===== src/rtl/temp_state_classifier.sv =====
// temp_state_classifier
// Sorts validated temperature samples into display classes and debounces the
// class with a persistence counter. The committed class drives the 7-segment
// display. A watchdog drops the output back to "no data" when samples stop.

module temp_state_classifier #(
    parameter int T_LOW     = 35,
    parameter int T_BODY_HI = 38,
    parameter int T_EXT     = 60,
    parameter int PERSIST   = 4,
    parameter int TIMEOUT   = 50_000_000,
    parameter int TO_W      = 26
) (
    input  logic       clk,
    input  logic       rst_n,
    input  logic [7:0] temp,
    input  logic       temp_valid,
    output logic [2:0] actual_state,
    output logic       state_change,
    output logic       alarm
);

    // Class codes exactly as the display expects them
    typedef enum logic [2:0] {
        ST_NODATA = 3'd0,
        ST_L      = 3'd1,
        ST_H      = 3'd2,
        ST_P      = 3'd3,
        ST_C      = 3'd4
    } tempClass_e;

    // Control mode is derived from the committed class, not stored separately
    typedef enum logic {
        MODE_NODATA = 1'b0,
        MODE_TRACK  = 1'b1
    } mode_e;

    localparam logic [7:0]      T_LOW_C      = 8'(T_LOW);
    localparam logic [7:0]      T_BODY_HI_C  = 8'(T_BODY_HI);
    localparam logic [7:0]      T_EXT_C      = 8'(T_EXT);
    localparam logic [3:0]      PERSIST_LAST = 4'(PERSIST - 1);
    localparam logic [TO_W-1:0] TO_MAX       = TO_W'(TIMEOUT - 1);
    localparam logic [TO_W-1:0] TO_ONE       = TO_W'(1);

    tempClass_e      actualState_q, actualState_d;
    tempClass_e      cand_q, cand_d;
    logic [3:0]      cnt_q, cnt_d;
    logic [TO_W-1:0] toCnt_q, toCnt_d;
    logic            stateChange_q;
    logic            alarm_q;

    tempClass_e      sampleClass;
    mode_e           mode;
    logic            timeoutHit;

    // Map the incoming temperature onto its class (unsigned 8-bit compares)
    always_comb begin
        sampleClass = ST_P;
        if (temp < T_LOW_C) begin
            sampleClass = ST_L;
        end else if (temp <= T_BODY_HI_C) begin
            sampleClass = ST_C;
        end else if (temp < T_EXT_C) begin
            sampleClass = ST_H;
        end
    end

    // Watchdog counter: cleared by each sample, saturating one below the limit
    always_comb begin
        toCnt_d    = toCnt_q;
        timeoutHit = 1'b0;
        if (temp_valid) begin
            toCnt_d = '0;
        end else if (toCnt_q == TO_MAX) begin
            timeoutHit = 1'b1;
        end else begin
            toCnt_d = toCnt_q + TO_ONE;
        end
    end

    // Next committed class, candidate and persistence count; a sample always beats the watchdog
    always_comb begin
        actualState_d = actualState_q;
        cand_d        = cand_q;
        cnt_d         = cnt_q;
        mode          = (actualState_q == ST_NODATA) ? MODE_NODATA : MODE_TRACK;
        if (temp_valid) begin
            if (mode == MODE_NODATA) begin
                actualState_d = sampleClass;
                cand_d        = sampleClass;
                cnt_d         = 4'd0;
            end else if (sampleClass == actualState_q) begin
                cand_d = sampleClass;
                cnt_d  = 4'd0;
            end else if (sampleClass == cand_q) begin
                if (cnt_q == PERSIST_LAST) begin
                    actualState_d = sampleClass;
                    cnt_d         = 4'd0;
                end else begin
                    cnt_d = cnt_q + 4'd1;
                end
            end else begin
                cand_d = sampleClass;
                cnt_d  = 4'd1;
                if (PERSIST == 1) begin
                    actualState_d = sampleClass;
                end
            end
        end else if (timeoutHit) begin
            actualState_d = ST_NODATA;
            cand_d        = ST_NODATA;
            cnt_d         = 4'd0;
        end
    end

    // State register plus registered change pulse and alarm flag
    always_ff @(posedge clk) begin
        if (!rst_n) begin
            actualState_q <= ST_NODATA;
            cand_q        <= ST_NODATA;
            cnt_q         <= 4'd0;
            toCnt_q       <= '0;
            stateChange_q <= 1'b0;
            alarm_q       <= 1'b0;
        end else begin
            actualState_q <= actualState_d;
            cand_q        <= cand_d;
            cnt_q         <= cnt_d;
            toCnt_q       <= toCnt_d;
            stateChange_q <= (actualState_d != actualState_q);
            alarm_q       <= (actualState_d == ST_P);
        end
    end

    assign actual_state = actualState_q;
    assign state_change = stateChange_q;
    assign alarm        = alarm_q;

endmodule

===== config.mk =====
export PLATFORM = asap7
export DESIGN_NAME = temp_state_classifier
export DESIGN_NICKNAME = d
export VERILOG_FILES = /design/src/rtl/temp_state_classifier.sv
export SDC_FILE = /design/constraint.sdc
export NUM_CORES = 1
export LEC_CHECK = 0
export CAP_MARGIN = 20
export CORE_ASPECT_RATIO = 0.6
export CORE_MARGIN = 1.2
export CORE_UTILIZATION = 45
export CORNER = TC
export CTS_CLUSTER_DIAMETER = 5
export CTS_CLUSTER_SIZE = 24
export DETAILED_ROUTE_END_ITERATION = 8
export DONT_BUFFER_PORTS = 1
export SLEW_MARGIN = 25
export SYNTH_ARGS = -nofsm -noshare
export SYNTH_HDL_FRONTEND = slang
export SYNTH_SLANG_ARGS = --single-unit

===== constraint.sdc =====
# times in ps, capacitances in fF
create_clock -name clk -period 400 [get_ports clk]
set_input_delay 20 -clock clk [delete_from_list [all_inputs] [get_ports clk]]
set_output_delay 20 -clock clk [all_outputs]
set_load 0.5 [all_outputs]

==> metrics, run 1 <==
status finished clean; via/cell ratio 7.130; fin crit period between 300 and 400 ps; I/O Buffers 0; final core occ approximately half; CTS tree built; proportion of layout cells with a drive suffix above 1 30.77%; Max Cap Viol 0; final setup TNS 0 ps; final hold violations 0; total wire length roughly 530 um; post-synth cell types 29; I/O pin total 16; ANT cells 0; Synth Register Bits 38; FF-to-FF setup slack about 10 ps; area grow syn2layout 8.536%; Peak Freq around 2600 MHz; vias in the first global route approximately 1,800; Worst Path Max Fanout 8; hold path cells 3; Post-DP Area ~32 sq um; cell total after placement 280; Lkg Pwr 29.65 nW; relative slew slack a little under three quarters; most frequent cells in the layout DFFHQNx1, AND3x1, INVx1; setup ws final between 10 and 15 ps; final non-filler cell area approximately 33 sq um; DRT Pass-1 Iters 4; die width 13.07 um; Pwr Total 0.2338 mW; HP Start temp_valid; ANT nets after route 0; Die Area ~120 sq um; clock sink total 38; routability congestion estimate roughly 0.57; Worst VDD drop 0.003627 V; Remaining Overflow, GRT 0; TritonCTS Buffers 5; post-CTS setup buffer count 0; Starting Density a little under half; Startpoint Class flip-flop; DRC 0; yosys warns 1; syn avg cell area 0.1297 sq um; largest net degree at the start of global routing 27; Syn Std Cell Area 30.75 sq um; Worst Max-Slew Pin Slew ~92 ps; post-layout net count about 260; Final period util a little over nine tenths; Final Slew Violations 0; Die H around 8.8 um; worst r2r src toCnt_q[3]$_SDFFE_PP0N_; Clock Path Buffers 2; dpl ws roughly 13 ps; WHS between 4 and 5 ps; worst-path cell chain OR4x1 -> OR3x1 -> OR5x1 -> OR3x1 -> BUFx3 -> OR4x1 -> NAND2x1 -> AND3x2; first-pass GRT wire length 860 um; Placeable Area 65.73 sq um; vias 2,089; crit path max-delay cell type DFFHQNx1; Clk Latency, worst-skew pair roughly 54 ps; CTS root buf BUFx2; critical path class flip-flop to flip-flop; part of the Yosys area used for sequential elements approximately 36%; Non-Filler Instances roughly 290; Largest stage delay, worst path between 60 and 70 ps; clock slew at reported path FFs roughly 40 ps; clock skew 5.728 ps; post-cts gate resize count 0; CTS H-tree depth 2; CP endpoint kind flip-flop; CP arrival 432 ps; routed len/inst 1.799 um; dpl hpwl 385.3 um; Setup-failing EPs final 0; most common cell after layout, fill and taps aside DFFHQNx1; Gate Count Post-Synth between 200 and 250; worst hold endpoint alarm$_SDFF_PN0_; Hold Path Class primary input to flip-flop; unrepaired setup endpoints after global routing no; CTS Hold Bufs 5; RR Endpoint toCnt_q[17]$_SDFFE_PP0N_; GRT Util Overall under 10%; P per Cell Area about 7000 nW/um^2; Post-Syn Nets roughly 250; DR iter-0 viols 50; Worst EP required between 400 and 500 ps; num rows 23; R2R cell count 8
[per-layer routing]
metal,part of all wire [%],GRT usage (%),up-vias,wire length (um)
M5,1.7,1.023,0,9
M6,0,0,0,0
M7,0,0,-,0
M3,34,7.699,124,177
M4,11,2.369,11,56
M2,54,17.42,1104,283
M1,-,-,850,-
[report_power, final]
group	total (mW)	switching, mW	leakage [nW]	internal, mW
clock network	0.0913	0.0388	1.50	0.0524
registers	0.117	0.00247	8.37	0.114
logic	0.0256	0.0121	19.8	0.0135
[layout make-up]
cell class                 count  area (sq um)
multi-input combinational    173         18.20
clock buffer                   8         1.123
inverter                      17        0.7436
tap                           46         1.341
sequential                    38         11.08
fill                         329         32.35
timing repair buffer          11        0.8894
[sequential cells by signal, indices dropped and copies added, names as in the netlist]
| signal | cells |
|---|---|
| actual_state | 3 |
| state_change | 1 |
| alarm | 1 |
| cnt_q | 4 |
| toCnt_q | 26 |
| cand_q | 3 |
[cells by family (layout without fill, tap and decap cells)]
family	count (synthesis)	count (layout)	synth area share, %
and+or+nand+nor	114	114	34.04
buffers and inverters	26	36	4.789
AOI/OAI and AO/OA	41	41	15.74
xor gates and xnor gates	18	18	9.388
DFF	38	38	36.04
[cell usage after synthesis (all sizes together)]
cell,n,share of area (%)
NOR2,12,3.4
AOI211,1,0.57
OR4,14,4.6
NAND3,1,0.52
AO32,2,0.76
OA31,2,1.4
NAND2,14,4.0
DFFHQN,38,36
AND4,6,2.0
AO21,5,1.4
OR5,1,0.38
XOR2,9,4.7
OR2,5,1.4
AO221,3,1.4
AND3,29,8.3
OA211,3,1.1
BUF,9,2.4
OR3,14,4.0
INV,17,2.4
AO22,1,0.43
OAI21,11,4.2
XNOR2,9,4.7
AND2,17,5.0
OA21,11,3.7
AOI21,2,0.76
AND5,1,0.38
[how the worst max path moves through the flow]
stage                                  startpoint                       end  slack [ps]  cells past startpoint
after floorplan           toCnt_q[1]$_SDFFE_PP0N_  toCnt_q[18]$_SDFFE_PP0N_          18                      8
final                     toCnt_q[3]$_SDFFE_PP0N_  toCnt_q[17]$_SDFFE_PP0N_          10                      8
after global placement    toCnt_q[3]$_SDFFE_PP0N_  toCnt_q[17]$_SDFFE_PP0N_          18                      8
after CTS                 toCnt_q[3]$_SDFFE_PP0N_  toCnt_q[17]$_SDFFE_PP0N_          11                      8
after global routing      toCnt_q[3]$_SDFFE_PP0N_  toCnt_q[17]$_SDFFE_PP0N_         0.6                      8
after detailed placement  toCnt_q[3]$_SDFFE_PP0N_  toCnt_q[17]$_SDFFE_PP0N_          13                      8
[critical path: cells and delay by family (launching register included)]
family                 cells  cell delay (ps)
AND/OR/NAND/NOR            7              283
buffers and inverters      1               33
flip-flops                 1               62
No activity file was read; power rests on OpenSTA's default activity.
==> run 2: changes to the inputs <==
--- a/config.mk
+++ b/config.mk
@@ -10,10 +10,10 @@
 export CORE_MARGIN = 1.2
 export CORE_UTILIZATION = 45
 export CORNER = TC
-export CTS_CLUSTER_DIAMETER = 5
 export CTS_CLUSTER_SIZE = 24
 export DETAILED_ROUTE_END_ITERATION = 8
 export DONT_BUFFER_PORTS = 1
+export RECOVER_POWER = 50
 export SLEW_MARGIN = 25
 export SYNTH_ARGS = -nofsm -noshare
 export SYNTH_HDL_FRONTEND = slang
==> metrics, run 2 (synthesis gave the netlist of run 1 again) <==
max reg flops 26 (unchanged); Lkg Pwr 29.48 nW (-0.58%); clock sink total 38 (unchanged); Largest stage delay, worst path 62 ps (about the same); Worst VDD drop 0.003626 V (about the same); Final period util 97.14% (-0.35 points); clock share of power 39.0% (about the same); worst r2r src toCnt_q[3]$_SDFFE_PP0N_; Die H 8.803 um (unchanged); via/cell ratio 7.109 (-0.29%); Net Sw Power 0.05335 mW (about the same); num rows 23 (unchanged); DR iter-0 viols 50 (unchanged); Worst Path Max Fanout 8 (unchanged); die width 13.07 um (unchanged); routed len/inst 1.799 um (unchanged); HP Start temp_valid; Worst EP required 442 ps (about the same); Bufs and invs on worst path 1 (unchanged); M2 Wirelength 280 um (-1.1%); Starting Density 46.78% (unchanged); CTS root buf BUFx2; area grow syn2layout 8.393%; first-pass GRT wire length 860 um (unchanged); critical path class flip-flop to flip-flop; Comb pwr share 10.9% (about the same); status finished clean; I/O pin total 16 (unchanged); crit-path leading delay family simple AND/OR/NAND/NOR gates; hold path cells 3 (unchanged); switching part of the total 22.83% (about the same); DRT Pass-1 Iters 4 (unchanged); FF-to-FF setup slack 11 ps (about the same); Hold Path Class primary input to flip-flop; Remaining Overflow, GRT 0 (unchanged); Die Area 115.1 sq um (unchanged); RR Endpoint toCnt_q[17]$_SDFFE_PP0N_; CP arrival 430 ps (about the same); final hold violations 0 (unchanged); highest metal used M5; clock slew at reported path FFs 39 ps (about the same); Clock Path Buffers 2 (unchanged); GRT Util Overall 5.750% (unchanged); Reg with most FFs toCnt_q; largest net degree at the start of global routing 27 (unchanged); Placeable Area 65.73 sq um (unchanged); Fill cells 330 (+0.30%); Clk Latency, worst-skew pair 54 ps (about the same); post-layout net count 257 (unchanged); routability congestion estimate 0.5680 (unchanged); M4 wire len 56 um (unchanged); worst hold endpoint alarm$_SDFF_PN0_; DRC 0 (unchanged); routed wl M3 180 um (+1.7%); TritonCTS Buffers 5 (unchanged); Final Slew Violations 0 (unchanged); Worst Max-Slew Pin Slew 92.39 ps (-0.04834 ps); Pwr Total 0.2337 mW (about the same); CTS H-tree depth 2 (unchanged); crit path max-delay cell type DFFHQNx1; Post-DP Area 31.89 sq um (unchanged); final setup TNS 0 ps (unchanged); unrepaired setup endpoints after global routing no; Regs by FF count toCnt_q (26), cnt_q (4); Startpoint Class flip-flop; proportion of layout cells with a drive suffix above 1 30.77% (unchanged); most common cell after layout, fill and taps aside DFFHQNx1; vias in the first global route 1,829 (unchanged); vias 2,083 (-0.29%); Max Cap Viol 0 (unchanged); final non-filler cell area 33.33 sq um (-0.13%); dpl hpwl 385.3 um (unchanged); CTS tree built; Setup-failing EPs final 0 (unchanged); ANT nets after route 0 (unchanged); most frequent cells in the layout DFFHQNx1, AND3x1, INVx1; I/O Buffers 0 (unchanged); post-cts gate resize count 0 (unchanged); sequential share of power 50.0% (about the same); ANT cells 0 (unchanged); worst-path cell chain OR4x1 -> OR3x1 -> OR5x1 -> OR3x1 -> BUFx3 -> OR4x1 -> NAND2x1 -> AND3x2; clock skew 5.667 ps (-0.06092 ps); total wire length 527 um (unchanged); P per Cell Area 7011 nW/um^2 (about the same); R2R cell count 8 (unchanged); Cell Int Power 0.1803 mW (about the same); Peak Freq 2574 MHz (+0.36%); relative slew slack 71.13% (about the same); fin crit period 388.5 ps (-1.411 ps); CP endpoint kind flip-flop
## run 2: cell types whose count changed in the layout (fill, tap and decap cells not counted)
cell   change
BUFx3      -3
BUFx2      +3
## run 2: worst min-delay path, delay by kind of cell
kind	cells	cell delay, ps
AO/OA/AOI/OAI	1	24
AND/OR/NAND/NOR	2	33
## run 2: how the worst max path moves through the flow
stage                                  startpoint                        to  slack (ps)  cells after the start
after floorplan           toCnt_q[1]$_SDFFE_PP0N_  toCnt_q[18]$_SDFFE_PP0N_          18                      8
after global placement    toCnt_q[3]$_SDFFE_PP0N_  toCnt_q[17]$_SDFFE_PP0N_          18                      8
after detailed placement  toCnt_q[3]$_SDFFE_PP0N_  toCnt_q[17]$_SDFFE_PP0N_          13                      8
after CTS                 toCnt_q[3]$_SDFFE_PP0N_  toCnt_q[17]$_SDFFE_PP0N_          11                      8
after global routing      toCnt_q[3]$_SDFFE_PP0N_  toCnt_q[17]$_SDFFE_PP0N_           1                      8
final                     toCnt_q[3]$_SDFFE_PP0N_  toCnt_q[17]$_SDFFE_PP0N_          11                      8
## run 2: what timing repair did
item                                    in CTS  in global routing
hold endpoints to repair                    12                  0
setup buffers                                0                  0
endpoints found under the setup margin       0                  0
hold buffers                                 5                  0
## run 2: through the flow
step	hold slack (ps)	util, %	std cells	setup WS (ps)
after floorplan	47.32	-	237	18.12
after global placement	23.22	48.51	280	17.93
after detailed placement	23.83	48.51	280	12.73
after CTS	1.563	50.78	293	11.40
after global routing	1.178	50.71	293	1.288
final	4.100	50.71	293	11.45
## run 2: cell type report
type	instances	area [sq um]	share of cell area (%)
multi-input cells	173	18.20	54.59
flip-flops and latches	38	11.08	33.25
well taps	46	1.341	4.024
clock buffers	8	1.123	3.368
repair buffers	11	0.8456	2.537
inverters	17	0.7436	2.231
## run 2: power by group through the flow
| stage | Clock, mW | Sequential, mW | Combinational [mW] |
|---|---|---|---|
| 6_report | 0.0912 | 0.117 | 0.0256 |
| 5_1_grt | 0.0954 | 0.117 | 0.0270 |
| 4_1_cts | 0.0919 | 0.117 | 0.0257 |
| 3_5_place_dp | 0 | 0.122 | 0.0243 |
| 3_3_place_gp | 0 | 0.122 | 0.0244 |
| 2_1_floorplan | 0 | 0.121 | 0.0243 |
## run 2: routing by layer
| layer | global-route usage (%) | vias up |
|---|---|---|
| M5 | 1.023 | 0 |
| M7 | 0 | - |
| M6 | 0 | 0 |
| M3 | 7.699 | 121 |
| M2 | 17.42 | 1101 |
| M4 | 2.369 | 11 |
| M1 | - | 850 |
==> run 3: changes to the inputs <==
--- a/config.mk
+++ b/config.mk
@@ -6,13 +6,16 @@
 export NUM_CORES = 1
 export LEC_CHECK = 0
 export CAP_MARGIN = 20
+export CELL_PAD_IN_SITES_DETAIL_PLACEMENT = 0
+export CELL_PAD_IN_SITES_GLOBAL_PLACEMENT = 1
 export CORE_ASPECT_RATIO = 0.6
-export CORE_MARGIN = 1.2
 export CORE_UTILIZATION = 45
 export CORNER = TC
+export CTS_CLUSTER_DIAMETER = 50
 export CTS_CLUSTER_SIZE = 24
 export DETAILED_ROUTE_END_ITERATION = 8
 export DONT_BUFFER_PORTS = 1
+export PLACE_DENSITY_LB_ADDON = 0.1
 export RECOVER_POWER = 50
 export SLEW_MARGIN = 25
 export SYNTH_ARGS = -nofsm -noshare
==> metrics, run 3 (synthesis gave the netlist of run 1 again) <==
M3 GRT Util 10.60% (+2.9 points); dpl hpwl 409.3 um (+6.2%); Regs by FF count toCnt_q (26), cnt_q (4); P per Cell Area 6609 nW/um^2 (-5.7%); Worst Path Max Fanout 10 (+2); clock slew at reported path FFs 23 ps (-17 ps); DRC 0 (unchanged); GRT Util Overall 6.395% (+0.64 points); relative slew slack 70.57% (-0.56 points); Pwr Total 0.2190 mW (-6.3%); DRT Pass-1 Iters 4 (unchanged); area grow syn2layout 7.777%; Placeable Area 66.06 sq um (+0.51%); crit-path leading delay family simple AND/OR/NAND/NOR gates; critical path class flip-flop to flip-flop; vias 2,120 (+1.8%); Worst VDD drop 0.003917 V (+8.0%); Startpoint Class flip-flop; Die H 8.403 um (-4.5%); Most common cell on crit path OR4x1; CP arrival 428 ps (-2 ps); Worst EP required 444 ps (+3 ps); most common cell after layout, fill and taps aside DFFHQNx1; Clk Latency, worst-skew pair 56 ps (+2 ps); WHS 6.249 ps (+2.149 ps); Post-DP Area 31.97 sq um (+0.27%); unrepaired setup endpoints after global routing no; setup ws final 16.23 ps (+4.772 ps); num rows 23 (unchanged); worst-path cell chain OR4x1 -> OR3x1 -> OR5x1 -> OR3x2 -> OR4x1 -> XOR2x2 -> AND2x2; Remaining Overflow, GRT 0 (unchanged); clock sink total 38 (unchanged); Hold Path Class primary input to flip-flop; post-layout net count 257 (unchanged); Worst Max-Slew Pin Slew 94.18 ps (+1.791 ps); Peak Freq 2606 MHz (+1.2%); M4 Usage GRT 2.727% (+0.36 points); vias in the first global route 1,956 (+6.9%); Starting Density 46.55% (-0.24 points); TritonCTS Buffers 5 (unchanged); routability congestion estimate 0.5402 (-4.9%); I/O pin total 16 (unchanged); Setup-failing EPs final 0 (unchanged); via/cell ratio 7.235 (+1.8%); total wire length 541 um (+2.7%); ANT cells 0 (unchanged); max reg flops 26 (unchanged); Largest stage delay, worst path 64 ps (+2 ps); routed len/inst 1.846 um (+2.7%); DR iter-0 viols 42 (-16%); Lkg Pwr 29.22 nW (-0.89%); dpl ws 6.011 ps (-6.724 ps); crit path max-delay cell type DFFHQNx1; die width 12.67 um (-3.1%); fin crit period 383.8 ps (-4.772 ps); largest net degree at the start of global routing 27 (unchanged); proportion of layout cells with a drive suffix above 1 31.17% (+0.40 points); final setup TNS 0 ps (unchanged); CTS tree built; CP endpoint kind flip-flop; clock skew 3.865 ps (-1.803 ps); I/O Buffers 0 (unchanged); CTS H-tree depth 2 (unchanged); Max Cap Viol 0 (unchanged); ANT nets after route 0 (unchanged); Bufs and invs on worst path 0 (-1); CTS root buf BUFx4; cell total after placement 281 (+0.36%); final core occ 50.17% (-0.54 points); Non-Filler Instances 293 (unchanged); status finished clean; first-pass GRT wire length 880 um (+2.3%); Die Area 106.5 sq um (-7.5%); GR peak layer M2; Clock Path Buffers 2 (unchanged); final hold violations 0 (unchanged); GRT M2 Usage 16.52% (-0.91 points); Reg with most FFs toCnt_q; final non-filler cell area 33.14 sq um (-0.57%); Final Slew Violations 0 (unchanged); most frequent cells in the layout DFFHQNx1, AND3x1, INVx1; Final period util 95.94% (-1.2 points)
## run 3: cell count changes in the layout (fill, tap and decap cells not counted)
cell,previous run,this run
BUFx24,1,0
BUFx3,3,4
BUFx4,0,5
OR3x2,0,1
BUFx2,13,8
OR3x1,14,13
## run 3: layer usage
| metal | up-vias | part of all wire, % | wire, um |
|---|---|---|---|
| M2 | 1133 | 47 | 253 |
| M1 | 850 | - | - |
| M6 | 0 | 0 | 0 |
| M3 | 123 | 40 | 219 |
| M4 | 14 | 11 | 58 |
| M5 | 0 | 1.8 | 10 |
| M7 | - | 0 | 0 |
## run 3: final cells by class
class,instances,area (sq um)
Tap cell,46,1.341
Inverter,17,0.7436
Clock buffer,8,0.9040
Timing Repair Buffer,11,0.8602
Multi-Input combinational cell,173,18.21
Fill cell,345,32.92
Sequential cell,38,11.08
## run 3: path summary, 6_finish.rpt
check	from	to	slack, ps	cells past startpoint
max	toCnt_q[2]$_SDFFE_PP0N_	toCnt_q[22]$_SDFFE_PP0N_	16	7
min reg2reg	toCnt_q[23]$_SDFFE_PP0N_	toCnt_q[23]$_SDFFE_PP0N_	67	2
min	temp_valid	actual_state[2]$_SDFF_PN0_	6	4
max reg2reg	toCnt_q[2]$_SDFFE_PP0N_	toCnt_q[22]$_SDFFE_PP0N_	16	7
## run 3: where the power goes
part	internal, mW	switching, mW	leakage [nW]	total [mW]
Combinational	0.0134	0.0123	19.7	0.0258
Sequential	0.115	0.00252	8.37	0.117
Clock	0.0400	0.0359	1.11	0.0759
## run 3: what timing repair did
action,4_1_cts,5_1_grt
gates resized for setup,0,1
endpoints found under the setup margin,0,2
hold buffers,4,0
setup buffers,0,0
endpoints found under the hold margin,12,0
## run 3: worst min-delay path: stages
cell and delay [ps]:
AND2x2 20, OAI21x1 8, OA21x2 18, NOR2x1 9
